This design was run with modified .lib files in place of the original ASAP7 PDK's. Gate delays, capacitances and power were changed (see the excerpt below), so these are not the results of the original ASAP7. The PDK's .lef, .gds and wire RC files are unchanged.

$ cat src/rtl/bus_interface_unit.sv
// bus_interface_unit
// Bus interface unit for the t8086 core. Two independent engines share the
// clock:
//   * an instruction prefetcher that streams bytes from the byte-wide ROM port
//     into a circular queue of QUEUE_DEPTH bytes (flush reloads the pointer);
//   * a data FSM that serves byte / little-endian word reads and writes from
//     the execution side over the byte-wide RAM read and write ports.
// Ports:
//   clk, rst (async active-low)       clock and reset
//   flush, flush_ip                   discard queue, reload fetch pointer
//   q_rd, q_data, q_valid, q_count    prefetch queue consumer side
//   mem_req/we/word/addr/wdata        data request; mem_ack/mem_rdata reply
//   rom_en/rom_addr/rom_data          ROM fetch port (1-cycle read latency)
//   ram_rd_en/ram_rd_addr/ram_rd_data RAM read port (1-cycle read latency)
//   ram_wr_en/ram_wr_addr/ram_wr_data RAM write port
module bus_interface_unit #(
    parameter int                QUEUE_DEPTH = 6,
    parameter int                ADDR_W      = 16,
    parameter int                FETCH_GAP   = 1,
    parameter logic [ADDR_W-1:0] RESET_IP    = '0
) (
    input  logic                                 clk,
    input  logic                                 rst,
    input  logic                                 flush,
    input  logic [ADDR_W-1:0]                    flush_ip,
    input  logic                                 q_rd,
    output logic [7:0]                           q_data,
    output logic                                 q_valid,
    output logic [$clog2(QUEUE_DEPTH+1)-1:0]     q_count,
    input  logic                                 mem_req,
    input  logic                                 mem_we,
    input  logic                                 mem_word,
    input  logic [ADDR_W-1:0]                    mem_addr,
    input  logic [15:0]                          mem_wdata,
    output logic                                 mem_ack,
    output logic [15:0]                          mem_rdata,
    output logic                                 rom_en,
    output logic [ADDR_W-1:0]                    rom_addr,
    input  logic [7:0]                           rom_data,
    output logic                                 ram_rd_en,
    output logic [ADDR_W-1:0]                    ram_rd_addr,
    input  logic [7:0]                           ram_rd_data,
    output logic                                 ram_wr_en,
    output logic [ADDR_W-1:0]                    ram_wr_addr,
    output logic [7:0]                           ram_wr_data
);

    localparam int CNT_W = $clog2(QUEUE_DEPTH + 1);
    localparam int PTR_W = (QUEUE_DEPTH > 1) ? $clog2(QUEUE_DEPTH) : 1;
    // Highest occupancy (queued + in flight) at which another fetch may go out.
    localparam logic [CNT_W:0] ISSUE_LIMIT = (CNT_W+1)'(QUEUE_DEPTH - FETCH_GAP);
    localparam logic [PTR_W-1:0] PTR_LAST  = PTR_W'(QUEUE_DEPTH - 1);

    typedef enum logic [2:0] {
        IDLE   = 3'd0,
        RD_LO  = 3'd1,
        RD_HI  = 3'd2,
        RD_END = 3'd3,
        WR_LO  = 3'd4,
        WR_HI  = 3'd5
    } dstate_e;

    // Circular pointer advance; depth need not be a power of two.
    function automatic logic [PTR_W-1:0] ptr_inc(input logic [PTR_W-1:0] p);
        return (p == PTR_LAST) ? '0 : p + PTR_W'(1);
    endfunction

    // ---------------- prefetch queue ----------------
    logic [7:0]        qmem_q [QUEUE_DEPTH];
    logic [PTR_W-1:0]  head_q, head_d, tail_q, tail_d;
    logic [CNT_W-1:0]  count_q, count_d;
    logic [ADDR_W-1:0] fp_q, fp_d;
    logic              pend_q;   // a fetch issued last cycle whose byte arrives now
    logic              run_q;    // holds issue off until the first edge after reset release
    logic [CNT_W:0]    occ_s;
    logic              issue_s, push_s, pop_s;

    assign occ_s   = {1'b0, count_q} + {{CNT_W{1'b0}}, pend_q};
    assign issue_s = run_q && !flush && (occ_s <= ISSUE_LIMIT);
    // Flush discards the byte of the fetch that is in flight.
    assign push_s  = pend_q && !flush;
    assign pop_s   = q_rd && (count_q != '0) && !flush;

    // The fetch port is combinational so a flush suppresses issue in its own cycle.
    assign rom_en   = issue_s;
    assign rom_addr = issue_s ? fp_q : '0;
    assign q_data   = qmem_q[head_q];
    assign q_valid  = (count_q != '0);
    assign q_count  = count_q;

    // Next-state for queue pointers, occupancy and fetch pointer.
    always_comb begin
        head_d  = head_q;
        tail_d  = tail_q;
        count_d = count_q;
        fp_d    = fp_q;
        if (flush) begin
            head_d  = '0;
            tail_d  = '0;
            count_d = '0;
            fp_d    = flush_ip;
        end else begin
            if (pop_s) begin
                head_d = ptr_inc(head_q);
            end else begin
                head_d = head_q;
            end
            if (push_s) begin
                tail_d = ptr_inc(tail_q);
            end else begin
                tail_d = tail_q;
            end
            case ({push_s, pop_s})
                2'b10:   count_d = count_q + CNT_W'(1);
                2'b01:   count_d = count_q - CNT_W'(1);
                default: count_d = count_q;
            endcase
            if (issue_s) begin
                fp_d = fp_q + ADDR_W'(1);
            end else begin
                fp_d = fp_q;
            end
        end
    end

    // Prefetch state registers and queue storage.
    always_ff @(posedge clk or negedge rst) begin
        if (!rst) begin
            head_q  <= '0;
            tail_q  <= '0;
            count_q <= '0;
            fp_q    <= RESET_IP;
            pend_q  <= 1'b0;
            run_q   <= 1'b0;
            for (int i = 0; i < QUEUE_DEPTH; i++) begin
                qmem_q[i] <= 8'h00;
            end
        end else begin
            head_q  <= head_d;
            tail_q  <= tail_d;
            count_q <= count_d;
            fp_q    <= fp_d;
            pend_q  <= issue_s;
            run_q   <= 1'b1;
            if (push_s) begin
                qmem_q[tail_q] <= rom_data;
            end
        end
    end

    // ---------------- data access FSM ----------------
    dstate_e           state_q;
    logic              word_q;
    logic [ADDR_W-1:0] addr_q;
    logic [15:0]       wdata_q;
    logic [7:0]        lo_q;
    logic              mem_ack_q, ram_rd_en_q, ram_wr_en_q;
    logic [ADDR_W-1:0] ram_rd_addr_q, ram_wr_addr_q;
    logic [7:0]        ram_wr_data_q;

    assign mem_ack     = mem_ack_q;
    assign ram_rd_en   = ram_rd_en_q;
    assign ram_rd_addr = ram_rd_addr_q;
    assign ram_wr_en   = ram_wr_en_q;
    assign ram_wr_addr = ram_wr_addr_q;
    assign ram_wr_data = ram_wr_data_q;

    // Read data arrives in the ack cycle itself, so the final byte is passed straight through.
    always_comb begin
        mem_rdata = 16'h0000;
        if (state_q == RD_END) begin
            mem_rdata = word_q ? {ram_rd_data, lo_q} : {8'h00, ram_rd_data};
        end else begin
            mem_rdata = 16'h0000;
        end
    end

    // Data FSM with registered port strobes, set up one state ahead.
    always_ff @(posedge clk or negedge rst) begin
        if (!rst) begin
            state_q       <= IDLE;
            word_q        <= 1'b0;
            addr_q        <= '0;
            wdata_q       <= 16'h0000;
            lo_q          <= 8'h00;
            mem_ack_q     <= 1'b0;
            ram_rd_en_q   <= 1'b0;
            ram_wr_en_q   <= 1'b0;
            ram_rd_addr_q <= '0;
            ram_wr_addr_q <= '0;
            ram_wr_data_q <= 8'h00;
        end else begin
            case (state_q)
                IDLE: begin
                    ram_rd_en_q <= 1'b0;
                    ram_wr_en_q <= 1'b0;
                    mem_ack_q   <= 1'b0;
                    if (mem_req) begin
                        word_q  <= mem_word;
                        addr_q  <= mem_addr;
                        wdata_q <= mem_wdata;
                        if (mem_we) begin
                            state_q       <= WR_LO;
                            ram_wr_en_q   <= 1'b1;
                            ram_wr_addr_q <= mem_addr;
                            ram_wr_data_q <= mem_wdata[7:0];
                            mem_ack_q     <= !mem_word;   // byte write completes in WR_LO
                        end else begin
                            state_q       <= RD_LO;
                            ram_rd_en_q   <= 1'b1;
                            ram_rd_addr_q <= mem_addr;
                        end
                    end else begin
                        state_q <= IDLE;
                    end
                end
                RD_LO: begin
                    if (word_q) begin
                        state_q       <= RD_HI;
                        ram_rd_en_q   <= 1'b1;
                        ram_rd_addr_q <= addr_q + ADDR_W'(1);
                    end else begin
                        state_q     <= RD_END;
                        ram_rd_en_q <= 1'b0;
                        mem_ack_q   <= 1'b1;
                    end
                end
                RD_HI: begin
                    lo_q        <= ram_rd_data;
                    state_q     <= RD_END;
                    ram_rd_en_q <= 1'b0;
                    mem_ack_q   <= 1'b1;
                end
                RD_END: begin
                    state_q   <= IDLE;
                    mem_ack_q <= 1'b0;
                end
                WR_LO: begin
                    if (word_q) begin
                        state_q       <= WR_HI;
                        ram_wr_en_q   <= 1'b1;
                        ram_wr_addr_q <= addr_q + ADDR_W'(1);
                        ram_wr_data_q <= wdata_q[15:8];
                        mem_ack_q     <= 1'b1;
                    end else begin
                        state_q     <= IDLE;
                        ram_wr_en_q <= 1'b0;
                        mem_ack_q   <= 1'b0;
                    end
                end
                WR_HI: begin
                    state_q     <= IDLE;
                    ram_wr_en_q <= 1'b0;
                    mem_ack_q   <= 1'b0;
                end
                default: begin
                    state_q     <= IDLE;
                    ram_rd_en_q <= 1'b0;
                    ram_wr_en_q <= 1'b0;
                    mem_ack_q   <= 1'b0;
                end
            endcase
        end
    end

endmodule
$ cat config.mk
export PLATFORM = asap7
export DESIGN_NAME = bus_interface_unit
export DESIGN_NICKNAME = d
export VERILOG_FILES = /design/src/rtl/bus_interface_unit.sv
export SDC_FILE = /design/constraint.sdc
export NUM_CORES = 1
export LEC_CHECK = 0
export BUFFER_PORTS_ARGS = -buffer_cell BUFx3_ASAP7_75t_R
export CORE_ASPECT_RATIO = 0.6
export CORE_MARGIN = 2
export CORE_UTILIZATION = 57
export CORNER = TC
export CTS_CLUSTER_DIAMETER = 30
export DETAILED_ROUTE_END_ITERATION = 12
export PLACE_DENSITY = 0.84
export SLEW_MARGIN = 10
export SYNTH_ARGS = -nofsm -noshare
export SYNTH_HDL_FRONTEND = slang
export SYNTH_SLANG_ARGS = --single-unit
export TC_NLDM_LIB_FILES = /design/modified/asap7sc7p5t_AO_RVT_TT_nldm_211120.lib /design/modified/asap7sc7p5t_INVBUF_RVT_TT_nldm_220122.lib /design/modified/asap7sc7p5t_OA_RVT_TT_nldm_211120.lib /design/modified/asap7sc7p5t_SIMPLE_RVT_TT_nldm_211120.lib /design/modified/asap7sc7p5t_SEQ_RVT_TT_nldm_220123.lib
$ cat constraint.sdc
# times in ps, capacitances in fF
create_clock -name clk -period 280 [get_ports clk]
set_input_delay 70 -clock clk [delete_from_list [all_inputs] [get_ports clk]]
set_output_delay 70 -clock clk [all_outputs]
set_load 5 [all_outputs]
$ cat asap7_excerpts/config.mk
# Some lines of asap7/config.mk
# A value set with ?= is a default, which the design's own settings replace.
export DONT_USE_CELLS          = *x1p*_ASAP7* *xp*_ASAP7*
export DONT_USE_CELLS          += SDF* ICG*
export IO_PLACER_H             ?= M4
export IO_PLACER_V             ?= M5
export MIN_ROUTING_LAYER       ?= M2
export MIN_CLK_ROUTING_LAYER   ?= M4
export MAX_ROUTING_LAYER       ?= M7
$ cat asap7_excerpts/tech.lef
# Some lines of asap7/lef/asap7_tech_1x_201209.lef
LAYER M2
  TYPE ROUTING ;
  DIRECTION HORIZONTAL ;
  WIDTH 0.018 ;
  PITCH 0.045 0.036 ;
END M2
LAYER M3
  TYPE ROUTING ;
  DIRECTION VERTICAL ;
  PITCH 0.036 ;
  WIDTH 0.018 ;
END M3
LAYER M4
  TYPE ROUTING ;
  DIRECTION HORIZONTAL ;
  PITCH 0.048 ;
  WIDTH 0.024 ;
END M4
LAYER M5
  TYPE ROUTING ;
  DIRECTION VERTICAL ;
  PITCH 0.048 ;
  WIDTH 0.024 ;
END M5
LAYER M6
  TYPE ROUTING ;
  DIRECTION HORIZONTAL ;
  PITCH 0.064 ;
  WIDTH 0.032 ;
END M6
LAYER M7
  TYPE ROUTING ;
  DIRECTION VERTICAL ;
  PITCH 0.064 ;
  WIDTH 0.032 ;
  TYPE ROUTING ;
  DIRECTION VERTICAL ;
END M7
# Some lines of asap7/lef/asap7sc7p5t_28_R_1x_220121a.lef
SITE asap7sc7p5t
  CLASS CORE ;
  SIZE 0.054 BY 0.270 ;
END asap7sc7p5t
$ cat asap7_excerpts/setRC.tcl
# Some lines of asap7/setRC.tcl
# Resistance in kohm and capacitance in fF, per um of wire. Final timing uses extracted values instead.
set_layer_rc -layer M2 -resistance 4.62311E-02 -capacitance 1.84542E-01
set_layer_rc -layer M3 -resistance 3.63251E-02 -capacitance 1.53955E-01
set_layer_rc -layer M4 -resistance 2.03083E-02 -capacitance 1.89434E-01
set_layer_rc -layer M5 -resistance 1.93005E-02 -capacitance 1.71593E-01
set_layer_rc -layer M6 -resistance 1.18619E-02 -capacitance 1.76146E-01
set_layer_rc -layer M7 -resistance 1.25311E-02 -capacitance 1.47030E-01
set_wire_rc -signal -resistance 3.23151E-02 -capacitance 1.73323E-01
set_wire_rc -clock -resistance 5.13971E-02 -capacitance 1.44549E-01
$ cat asap7_excerpts/modified/cells.lib
/* modified .lib: these are not the original PDK's values */
/* Excerpt of the modified library that the flow read. Cells: for some kinds of gate, the type with
   the most instances after synthesis. It also covers part of the worst setup path after layout.
   Some of that path's arcs have their delay table, with only the index points near the path's slews
   and loads. Of an arc's conditions, only those that set its delay on the path are kept. Further
   tables are examples, with their first few index points only. All files have the units and
   conditions of the first. Everything else is left out. */
/* /design/modified/asap7sc7p5t_AO_RVT_TT_nldm_211120.lib (modified) */
library (asap7sc7p5t_AO_RVT_TT_nldm_211120) {
  delay_model : table_lookup;
  capacitive_load_unit (1,ff);
  leakage_power_unit : "1pW";
  time_unit : "1ps";
  voltage_unit : "1V";
  nom_voltage : 0.7;
  lu_table_template (delay_template_7x7_x1) {
    variable_1 : input_net_transition;
    variable_2 : total_output_net_capacitance;
  }
  power_lut_template (power_template_7x7_x1) {
    variable_1 : input_transition_time;
    variable_2 : total_output_net_capacitance;
  }
  cell (AO21x1_ASAP7_75t_R) {
    area : 0.08748;
    leakage_power () {
      value : 118.906;
    }
    pin (Y) {
      direction : output;
      function : "(A1 * A2) + (B)";
      timing () {
        related_pin : "B";
        timing_sense : positive_unate;
        timing_type : combinational;
        when : "(!A1 * A2)";
        cell_fall (delay_template_7x7_x1) {
          index_1 ("5, 10, 20");
          index_2 ("0.72, 1.44");
          values ( \
            "14.7751, 16.9415", \
            "15.6615, 17.828", \
            "17.4784, 19.6305" \
          );
        }
      }
      internal_power () {
        related_pin : "B";
        when : "(!A1 * !A2)";
        rise_power (power_template_7x7_x1) {
          index_1 ("5, 10");
          index_2 ("0.72, 1.44, 2.88");
          values ( \
            "0.118254, 0.122997, 0.126881", \
            "0.113387, 0.117862, 0.121888" \
          );
        }
      }
    }
    pin (A1) {
      direction : input;
      capacitance : 0.528224;
      rise_capacitance : 0.528224;
      fall_capacitance : 0.520105;
    }
    pin (A2) {
      direction : input;
      capacitance : 0.541519;
      rise_capacitance : 0.541519;
      fall_capacitance : 0.541129;
    }
    pin (B) {
      direction : input;
      capacitance : 0.5422;
      rise_capacitance : 0.536284;
      fall_capacitance : 0.5422;
    }
  }
}
/* /design/modified/asap7sc7p5t_INVBUF_RVT_TT_nldm_220122.lib (modified) */
library (asap7sc7p5t_INVBUF_RVT_TT_nldm_211120) {
  lu_table_template (delay_template_7x7_x1) {
    variable_1 : input_net_transition;
    variable_2 : total_output_net_capacitance;
  }
  cell (BUFx12f_ASAP7_75t_R) {
    area : 0.26244;
    pin (Y) {
      direction : output;
      function : "A";
      timing () {
        related_pin : "A";
        timing_sense : positive_unate;
        timing_type : combinational;
        cell_fall (delay_template_7x7_x1) {
          index_1 ("5, 10");
          index_2 ("5.76, 11.52");
          values ( \
            "12.5149, 14.3325", \
            "13.9535, 15.776" \
          );
        }
      }
    }
    pin (A) {
      direction : input;
      capacitance : 1.66344;
      rise_capacitance : 1.66344;
      fall_capacitance : 1.6624;
    }
  }
  cell (BUFx2_ASAP7_75t_R) {
    area : 0.0729;
    leakage_power () {
      value : 105.048;
    }
    pin (Y) {
      direction : output;
      function : "A";
    }
    pin (A) {
      direction : input;
      capacitance : 0.379338;
      rise_capacitance : 0.379338;
      fall_capacitance : 0.379303;
    }
  }
  cell (INVx1_ASAP7_75t_R) {
    area : 0.04374;
    leakage_power () {
      value : 49.1124;
    }
    pin (Y) {
      direction : output;
      function : "!A";
      timing () {
        related_pin : "A";
        timing_sense : negative_unate;
        timing_type : combinational;
        cell_rise (delay_template_7x7_x1) {
          index_1 ("5, 10");
          index_2 ("0.72, 1.44, 2.88");
          values ( \
            "6.35458, 9.05395, 14.3295", \
            "8.00341, 10.6866, 15.9279" \
          );
        }
      }
    }
    pin (A) {
      direction : input;
      capacitance : 0.471145;
      rise_capacitance : 0.471145;
      fall_capacitance : 0.470932;
    }
  }
}
/* /design/modified/asap7sc7p5t_OA_RVT_TT_nldm_211120.lib (modified) */
library (asap7sc7p5t_OA_RVT_TT_nldm_211120) {
  lu_table_template (delay_template_7x7_x1) {
    variable_1 : input_net_transition;
    variable_2 : total_output_net_capacitance;
  }
  cell (OA211x2_ASAP7_75t_R) {
    area : 0.11664;
    leakage_power () {
      value : 120.419;
    }
    pin (Y) {
      direction : output;
      function : "(A1 * B * C) + (A2 * B * C)";
      timing () {
        related_pin : "A2";
        timing_sense : positive_unate;
        timing_type : combinational;
        cell_fall (delay_template_7x7_x1) {
          index_1 ("10, 20");
          index_2 ("1.44, 2.88, 5.76");
          values ( \
            "27.2962, 30.5818, 35.8483", \
            "29.7086, 32.9906, 38.2637" \
          );
        }
      }
    }
    pin (A1) {
      direction : input;
      capacitance : 0.53202;
      rise_capacitance : 0.526604;
      fall_capacitance : 0.53202;
    }
    pin (A2) {
      direction : input;
      capacitance : 0.56343;
      rise_capacitance : 0.56315;
      fall_capacitance : 0.56343;
    }
    pin (B) {
      direction : input;
      capacitance : 0.429255;
      rise_capacitance : 0.429255;
      fall_capacitance : 0.422428;
    }
    pin (C) {
      direction : input;
      capacitance : 0.440855;
      rise_capacitance : 0.440855;
      fall_capacitance : 0.431483;
    }
  }
}
/* /design/modified/asap7sc7p5t_SIMPLE_RVT_TT_nldm_211120.lib (modified) */
library (asap7sc7p5t_SIMPLE_RVT_TT_nldm_211120) {
  lu_table_template (delay_template_7x7_x1) {
    variable_1 : input_net_transition;
    variable_2 : total_output_net_capacitance;
  }
  power_lut_template (power_template_7x7_x1) {
    variable_1 : input_transition_time;
    variable_2 : total_output_net_capacitance;
  }
  cell (AND2x2_ASAP7_75t_R) {
    area : 0.08748;
    leakage_power () {
      value : 136.305;
    }
    pin (Y) {
      direction : output;
      function : "(A * B)";
      timing () {
        related_pin : "A";
        timing_sense : positive_unate;
        timing_type : combinational;
        cell_rise (delay_template_7x7_x1) {
          index_1 ("5, 10, 20");
          index_2 ("1.44, 2.88, 5.76");
          values ( \
            "17.267, 20.451, 25.983", \
            "18.3433, 21.5178, 27.071", \
            "20.3947, 23.5637, 29.1027" \
          );
        }
      }
    }
    pin (A) {
      direction : input;
      capacitance : 0.405994;
      rise_capacitance : 0.405994;
      fall_capacitance : 0.394887;
    }
    pin (B) {
      direction : input;
      capacitance : 0.44211;
      rise_capacitance : 0.441861;
      fall_capacitance : 0.44211;
    }
  }
  cell (FAx1_ASAP7_75t_R) {
    area : 0.20412;
    leakage_power () {
      value : 207.945;
    }
    pin (CON) {
      direction : output;
      function : "(!A * !B) + (!A * !CI) + (!B * !CI)";
      timing () {
        related_pin : "A";
        timing_sense : negative_unate;
        timing_type : combinational;
        cell_rise (delay_template_7x7_x1) {
          index_1 ("5, 10, 20");
          index_2 ("0.72, 1.44");
          values ( \
            "10.6861, 13.8208", \
            "11.5762, 14.7409", \
            "13.169, 16.3297" \
          );
        }
      }
    }
    pin (SN) {
      direction : output;
      function : "(A * B * !CI) + (A * !B * CI) + (!A * B * CI) + (!A * !B * !CI)";
    }
    pin (A) {
      direction : input;
      capacitance : 1.82696;
      rise_capacitance : 1.82329;
      fall_capacitance : 1.82696;
    }
    pin (B) {
      direction : input;
      capacitance : 1.99671;
      rise_capacitance : 1.99586;
      fall_capacitance : 1.99671;
    }
    pin (CI) {
      direction : input;
      capacitance : 1.49446;
      rise_capacitance : 1.4923;
      fall_capacitance : 1.49446;
    }
  }
  cell (NAND2x1_ASAP7_75t_R) {
    area : 0.08748;
    leakage_power () {
      value : 46.5301;
    }
    pin (Y) {
      direction : output;
      function : "(!A) + (!B)";
      timing () {
        related_pin : "A";
        timing_sense : negative_unate;
        timing_type : combinational;
        cell_rise (delay_template_7x7_x1) {
          index_1 ("5, 10");
          index_2 ("0.72, 1.44, 2.88");
          values ( \
            "6.74512, 8.67185, 12.4298", \
            "7.86013, 9.8501, 13.5955" \
          );
        }
      }
    }
    pin (A) {
      direction : input;
      capacitance : 1.0892;
      rise_capacitance : 1.0892;
      fall_capacitance : 1.04937;
    }
    pin (B) {
      direction : input;
      capacitance : 1.08936;
      rise_capacitance : 1.08773;
      fall_capacitance : 1.08936;
    }
  }
  cell (NOR2x1_ASAP7_75t_R) {
    area : 0.08748;
    leakage_power () {
      value : 78.7803;
    }
    pin (Y) {
      direction : output;
      function : "(!A * !B)";
      timing () {
        related_pin : "A";
        timing_sense : negative_unate;
        timing_type : combinational;
        cell_rise (delay_template_7x7_x1) {
          index_1 ("5, 10");
          index_2 ("0.72, 1.44");
          values ( \
            "7.59685, 9.89336", \
            "8.8276, 11.1422" \
          );
        }
      }
      internal_power () {
        related_pin : "B";
        rise_power (power_template_7x7_x1) {
          index_1 ("5, 10");
          index_2 ("0.72, 1.44, 2.88");
          values ( \
            "0.19615, 0.199994, 0.202756", \
            "0.189931, 0.195846, 0.197487" \
          );
        }
      }
    }
    pin (A) {
      direction : input;
      capacitance : 0.741006;
      rise_capacitance : 0.71317;
      fall_capacitance : 0.741006;
    }
    pin (B) {
      direction : input;
      capacitance : 0.752713;
      rise_capacitance : 0.752713;
      fall_capacitance : 0.750885;
    }
  }
  cell (OR3x1_ASAP7_75t_R) {
    area : 0.08748;
    leakage_power () {
      value : 101.75;
    }
    pin (Y) {
      direction : output;
      function : "(A) + (B) + (C)";
      timing () {
        related_pin : "A";
        timing_sense : positive_unate;
        timing_type : combinational;
        cell_rise (delay_template_7x7_x1) {
          index_1 ("5, 10, 20");
          index_2 ("0.72, 1.44");
          values ( \
            "9.31329, 11.4555", \
            "10.4863, 12.6244", \
            "12.4988, 14.6421" \
          );
        }
      }
    }
    pin (A) {
      direction : input;
      capacitance : 0.437717;
      rise_capacitance : 0.437717;
      fall_capacitance : 0.436165;
    }
    pin (B) {
      direction : input;
      capacitance : 0.409266;
      rise_capacitance : 0.40089;
      fall_capacitance : 0.409266;
    }
    pin (C) {
      direction : input;
      capacitance : 0.409478;
      rise_capacitance : 0.40032;
      fall_capacitance : 0.409478;
    }
  }
  cell (TIEHIx1_ASAP7_75t_R) {
    area : 0.04374;
    leakage_power () {
      value : 0.850528;
    }
    pin (H) {
      direction : output;
      function : "1";
    }
  }
  cell (XOR2x2_ASAP7_75t_R) {
    area : 0.16038;
    leakage_power () {
      value : 186.65;
    }
    pin (Y) {
      direction : output;
      function : "(A * !B) + (!A * B)";
      timing () {
        related_pin : "A";
        timing_sense : positive_unate;
        timing_type : combinational;
        when : "!B";
        cell_rise (delay_template_7x7_x1) {
          index_1 ("5, 10, 20");
          index_2 ("1.44, 2.88, 5.76");
          values ( \
            "14.3343, 16.7654, 20.9318", \
            "15.085, 17.5144, 21.6807", \
            "16.4769, 18.8949, 23.0467" \
          );
        }
      }
    }
    pin (A) {
      direction : input;
      capacitance : 0.755086;
      rise_capacitance : 0.688101;
      fall_capacitance : 0.755086;
    }
    pin (B) {
      direction : input;
      capacitance : 0.797065;
      rise_capacitance : 0.797065;
      fall_capacitance : 0.790756;
    }
  }
}
/* /design/modified/asap7sc7p5t_SEQ_RVT_TT_nldm_220123.lib (modified) */
library (asap7sc7p5t_SEQ_RVT_TT_nldm_220123) {
  lu_table_template (delay_template_7x7) {
    variable_1 : input_net_transition;
    variable_2 : total_output_net_capacitance;
  }
  power_lut_template (passive_power_template_7x1) {
    variable_1 : input_transition_time;
  }
  cell (DFFASRHQNx1_ASAP7_75t_R) {
    area : 0.37908;
    leakage_power () {
      value : 311.639;
    }
    pin (QN) {
      direction : output;
      function : "IQN";
      timing () {
        related_pin : "CLK";
        timing_sense : non_unate;
        timing_type : rising_edge;
        cell_fall (delay_template_7x7) {
          index_1 ("10, 20");
          index_2 ("0.72, 1.44");
          values ( \
            "51.8667, 57.4636", \
            "55.0898, 60.6882" \
          );
        }
      }
    }
    pin (CLK) {
      direction : input;
      capacitance : 0.407351;
      rise_capacitance : 0.407351;
      fall_capacitance : 0.405764;
      internal_power () {
        when : "(!D * !RESETN * !SETN * !QN)";
        rise_power (passive_power_template_7x1) {
          index_1 ("5, 10, 20");
          values ( \
            "0.344448, 0.340699, 0.334404" \
          );
        }
      }
    }
    pin (D) {
      direction : input;
      capacitance : 0.494278;
      rise_capacitance : 0.494278;
      fall_capacitance : 0.491704;
    }
    pin (RESETN) {
      direction : input;
      capacitance : 0.651015;
      rise_capacitance : 0.651015;
      fall_capacitance : 0.648845;
    }
    pin (SETN) {
      direction : input;
      capacitance : 0.949916;
      rise_capacitance : 0.947971;
      fall_capacitance : 0.949916;
    }
    ff (IQN,IQNN) {
      clear : "!SETN";
      clocked_on : "CLK";
      next_state : "!D";
      preset : "!RESETN";
    }
  }
}
(results with the modified .lib)
### Word level (Yosys, flattened, before mapping)

Index checks and enable logic that the tools add are counted.

* logic and storage cells: 118
* flip-flop bits (word level): 162
* output and inout port bits: 88

* equality and inequality tests: 15
* reductions and logical operators: 21
* order comparisons: 4
* mux-type cells: 46
* bitwise logic cells: 2
* $add $sub $neg: 7

Operators by type and width (count)
* 2-to-1 mux 16 bit: 10
* one-hot mux 16 bit (2 select lines): 2
* bitwise mux 48 bit: 1
* 2-to-1 mux 8 bit: 6
* adder 16 x 1 -> 16 bit (second input constant): 2
* 2-to-1 mux 3 bit: 10
* binary-select mux 8 bit (select 3 bit): 1
* demux 8 bit (select 3 bit): 1
* one-hot mux 8 bit (2 select lines): 1
* == test 3 bit (second input constant): 4
* != test 2 bit (second input constant): 6
* one-hot mux 3 bit (4 select lines): 1
* nonzero test 2 bit: 5
* adder 3 x 1 -> 3 bit (second input constant): 3
* 2-to-1 mux 1 bit: 9
* >= comparator 4 bit (second input constant): 2
* inverter 3 -> 4 bit: 2
* AND reduction 4 bit: 2
* == test 3 x 2 -> 1 bit (second input constant): 2
* logical AND 1 bit: 6
* one-hot mux 1 bit (3 select lines): 2
* one-hot mux 3 bit (2 select lines): 1
* nonzero test 3 bit: 2
* OR reduction 3 bit: 2
* other kinds (11): 12

### Depth between registers and ports, before layout

* depth in word-level cells: 6
* depth in mapped cells: 10
* depth with buffers taken out: 8

### Least setup slack after synthesis

Ideal clock, no wire load.

* path type: register -> output
* from: reg count_q[1], in the netlist q_count[1]
* to: out rom_addr[10]
* cell stages (with the launch flop): 9
* path buffers: 4
* data arrival time: 210.8 ps
* setup slack: -0.8 ps
* required time: 210.0 ps
* path through: DFFASRHQNx1 > BUFx2 > OAI21x1 > AO21x1 > BUFx2 > OR2x2 > BUFx2 > BUFx2 > NOR2x1

* word-level cells in the longest chain between the ends: 4

RTL lines
* start: declaration: RTL line 71 `logic [CNT_W-1:0] count_q, count_d;`
* start signal: assignment: RTL line 141 `count_q <= count_d;`
* adder 3 x 1 -> 4 bit: RTL line 78 `assign occ_s = {1'b0, count_q} + {{CNT_W{1'b0}}, pend_q};`
* <= comparator 4 x 3 -> 1 bit: RTL line 79 `assign issue_s = run_q && !flush && (occ_s <= ISSUE_LIMIT);`
* logical AND 1 bit: RTL line 79
* 2-to-1 mux 16 bit: RTL line 86 `assign rom_addr = issue_s ? fp_q : '0;`
* end: declaration: RTL line 38 `output logic [ADDR_W-1:0] rom_addr,`

Every way passes these cells.

### Worst setup path in the final report

* from: reg head_q[1]
* to: out q_data[7]

* word-level cells in the longest chain between the ends: 4

RTL lines
* start: declaration: RTL line 70 `logic [PTR_W-1:0] head_q, head_d, tail_q, tail_d;`
* start signal: assignment: RTL line 129 `head_q <= '0;`
* start signal: assignment: RTL line 139 `head_q <= head_d;`
* inverter 3 -> 4 bit (implied by the code): RTL line 87 `assign q_data = qmem_q[head_q];`
* binary-select mux 8 bit (select 3 bit): RTL line 87
* 2-to-1 mux 8 bit (implied by the code) (2 in a row): RTL line 87
* end: declaration: RTL line 27 `output logic [7:0] q_data,`

Every way passes these cells. The select of a mux whose other input is x is not followed.

### Use of the excerpt's cells after synthesis

Instances and area
* DFFASRHQNx1: count 154, area 58.378 sq um
* AO21x1: count 116, area 10.148 sq um
* NOR2x1: count 97, area 8.486 sq um
* NAND2x1: count 74, area 6.474 sq um
* INVx1: count 74, area 3.237 sq um
* BUFx2: count 65, area 4.738 sq um
* AND2x2: count 36, area 3.149 sq um
* OA211x2: count 35, area 4.082 sq um
* OR3x1: count 23, area 2.012 sq um
* XOR2x2: count 16, area 2.566 sq um
* FAx1: count 1, area 0.204 sq um
* TIEHIx1: count 1, area 0.044 sq um
* other types (24): count 161, area 17.992 sq um
* total: count 853, area 121.510 sq um

### Slew, load and delay along the final worst setup path

With extracted wires. A load is pins plus wire; the timer also models wire resistance, so a delay can differ from the table's value at that load.

* path type: register -> output
* clock arrival at the launching flip-flop: 55.6 ps

Arcs
* DFFASRHQNx1: arc CLK to QN, edges rise to fall, wire delay to the input 0.0 ps, input slew 11.3 ps, output load 1.40 fF, cell delay 57.6 ps
* BUFx10: arc A to Y, edges fall to fall, wire delay to the input 0.0 ps, input slew 26.0 ps, output load 6.69 fF, cell delay 22.6 ps
* BUFx12f: arc A to Y, edges fall to fall, wire delay to the input 0.4 ps, input slew 9.8 ps, output load 10.64 fF, cell delay 14.0 ps
* OA211x2: arc A2 to Y, edges fall to fall, wire delay to the input 4.1 ps, input slew 16.4 ps, output load 0.61 fF, cell delay 26.9 ps
* AO21x1: arc B to Y, edges fall to fall, wire delay to the input 0.0 ps, input slew 10.5 ps, output load 0.60 fF, cell delay 15.4 ps
* AO32x1: arc B1 to Y, edges fall to fall, wire delay to the input 0.1 ps, input slew 6.8 ps, output load 1.07 fF, cell delay 21.5 ps
* BUFx6f: arc A to Y, edges fall to fall, wire delay to the input 0.1 ps, input slew 10.1 ps, output load 5.48 fF, cell delay 14.7 ps

* data arrival time: 234.0 ps
* required time: 210.0 ps
* setup slack: -24.0 ps

(results with the modified .lib)
==> summary.txt <==
count of buffering cells on the critical path with inverters included = 3
remaining global-route overflow = 0
kind of start point of the critical path = register
DRC violations left = 0
Worst Setup Slack, final = -24.04 ps
number of nets in the finished design = 1247
fraction of the yosys area taken by sequential cells = 48.04%
Leak = 0.1066 µW
endpoint class of the critical path = output pin
mean post-synth cell area = 0.1425 µm²
final setup violating endpoints = 19
most frequent cells in the layout = BUFx3 (178), TIEHIx1 (155), DFFASRHQNx1 (154), AO21x1 (116), NOR2x1 (97)
placer congestion estimate = 0.5736
cell breakdown of the critical path = BUFx10 -> BUFx12f -> OA211x2 -> AO21x1 -> AO32x1 -> BUFx6f
biggest area contributors in the synthesized netlist = DFFASRHQNx1 (48%), AO21x1 (8.4%), NOR2x1 (7.0%)
maximum capacitance violations = 0
insertion delay of the later-clocked pin in the worst-skew pair = 57 ps
Final Critical Period = 304.0 ps
area of the core region = 208.0 µm²
final clock period utilization by the worst path = 108.6%
async set-or-reset flop fraction in the synthesized netlist = 100.0%
data required time at the worst endpoint = 210 ps
status = complete, but fails checks
final wirelength = 2.966 mm
Netlist Area Pre-Place = 121.5 µm²
signal arrival time at the worst endpoint = 234 ps
largest net degree at the start of global routing = 44
failing checks = setup timing
max_slew headroom = 62.48%
count of buffers inserted at the top-level ports = 158
P per Cell Area = 24720 nW/µm²
final number of max-transition violations = 0
skew final = 3.881 ps
net switching share of the total power = 32.39%
vias after detailed routing = 9276
most frequent standard cell in the layout excluding fill and tap cells = BUFx3
maximum operating frequency = 3289 MHz
Pre-antenna DRT Iters = 4
hold violation count in the final report = 0
share of the core filled with cells in the final layout = 74.07%
clock tree sinks = 154
H-tree Lvls = 4
proportion of netlist area held by the largest area contributor = 48.04%
total power = 3810 µW
routed wire length per instance = 2.335 µm
CTS Buf Count = 17
post-detail-place hpwl = 2.127 mm
count of cell types in the netlist = 36
number of I/O pins = 159
family with the most delay on the worst path = compound AO/OA/AOI/OAI gates
hold buffer count at cts = 0
clock root buffer = BUFx4
maximum buffer depth of the clock tree = 2
sequential power share = 35.3%
power share of the clock group = 19.1%
total die area = 349.8 µm²
# diodes = 0
count of filler cells inserted in the layout = 1064
Crit Path Category = reg2out
number of synthesis warnings = 1
Net Sw Power = 1234 µW
#FFs+latches synth = 154
internal power component = 2576 µW
layout cell share with drive strength beyond 1 = 32.74%
number of core rows = 41
Post-synth top flop = DFFASRHQNx1
initial core utilization = 58.41%
length of routed M3 wiring = 1.374 mm
Routed Antenna Nets = 0
number of instances in the synthesized netlist = 853
M4 WL = 436 µm
average via count per standard cell = 7.304
M2 Routed Length = 1.062 mm
CP peak stage delay = 58 ps
Yosys top cell by area = DFFASRHQNx1
unrepaired setup endpoints after global routing = yes
clock slew at reported path FFs = 11 ps
worst vdd ir = 8.552 mV
width of the chip = 22.85 µm
Initial DRC Count = 339
top sig layer = M5
Comb pwr share = 45.6%
total global-route track usage = 9.866%
clock tree from TritonCTS = done
number of global-route vias before repair = 8212
CP max stage cell = DFFASRHQNx1
transition at the pin with the smallest max-transition slack = 120.1 ps
area grow syn2layout = 26.82%
worst hold path type = in2async
chip height = 15.31 µm
worst-path maximum fanout = 8
first-pass GRT wire length = 4.449 mm
==> power by group through the flow <==
stage	registers (µW)	logic, µW	clock network [µW]
after floorplan	1330	1210	0
after global placement	1360	1550	0
after detailed placement	1360	1570	0
after CTS	1340	1670	730
after global routing	1360	1800	750
final	1340	1740	727
==> area by class of cell <==
cell class	count	area [µm²]	share of cell area (%)
flip-flops and latches	154	58.38	37.88
multi-input cells	551	54.69	35.49
repair buffers	218	21.93	14.23
tie cells	155	6.780	4.400
clock buffers	24	5.088	3.302
inverters	78	3.514	2.280
well taps	82	2.391	1.552
clock inverters	8	1.327	0.8610
==> per-stage QoR <==
stage               setup TNS, ps  hold WS (ps)  instances  cell area [µm²]  setup slack [ps]
floorplan                  -7.578         48.52       1007            128.2           -0.7578
global placement                0         50.14       1214            142.8             34.76
detailed placement              0         50.52       1214            142.8             30.82
CTS                        -143.5         21.87       1256            151.0            -20.91
global route               -410.9         16.92       1270            154.1            -31.89
finish                     -230.6         17.02       1270            154.1            -24.04
==> layer usage <==
| metal | vias up | track usage, % |
|---|---|---|
| M1 | 3330 | - |
| M2 | 5007 | 23.90 |
| M3 | 824 | 18.58 |
| M4 | 115 | 3.622 |
| M5 | 0 | 2.327 |
| M6 | 0 | 0 |
| M7 | - | 0.03333 |
==> cells in the mapped netlist, drive strengths merged (6+ instances only) <==
cell	number
DFFASRHQN	154
OR4	9
AO32	9
OA211	35
XNOR2	10
AO221	10
OAI21	10
XOR2	16
OA21	22
AOI21	21
OR2	6
BUF	69
NOR2	97
INV	78
OR3	23
AND2	37
OR5	7
AND3	33
AO21	116
NAND2	74
==> what timing repair did <==
item                                    CTS  global route
endpoints found under the setup margin   41            30
pin swaps                                 0             9
setup buffers                            10            11
cloned                                    0             3
gates resized for setup                  17            39
==> registers in the layout (all words and copies together), names as in the netlist, 3 cells and up <==
signal	cells
state_q	3
q_count	3
qmem_q	48
wdata_q	8
ram_wr_addr	16
addr_q	16
head_q	3
lo_q	8
fp_q	16
ram_wr_data	8
ram_rd_addr	16
tail_q	3
==> worst paths after layout <==
kind                       slack, ps  cells past startpoint       startpoint               to
min reg2reg                       50                      1  ram_wr_addr[14]  ram_wr_addr[14]
max                              -24                      6        head_q[1]        q_data[7]
min in group clk                  24                      2    mem_wdata[10]      wdata_q[10]
min                               17                      1              rst            run_q
max reg2reg                       23                      6       state_q[2]   ram_rd_addr[5]
max in group asynchronous        182                      2              rst   ram_rd_addr[5]
==> logic make-up (layout without fill, tap and decap cells) <==
group | count (synthesis) | after routing | share of synthesized area [%]
fa+ha+maj | 1 | 1 | 0.1680
other cells | 1 | 155 | 0.03600
xor+xnor | 26 | 26 | 3.444
buf+inv | 147 | 328 | 7.127
simple gates | 291 | 291 | 21.39
compound gates | 233 | 233 | 19.79
flops | 154 | 154 | 48.04
(Power assumes the default switching activity.)
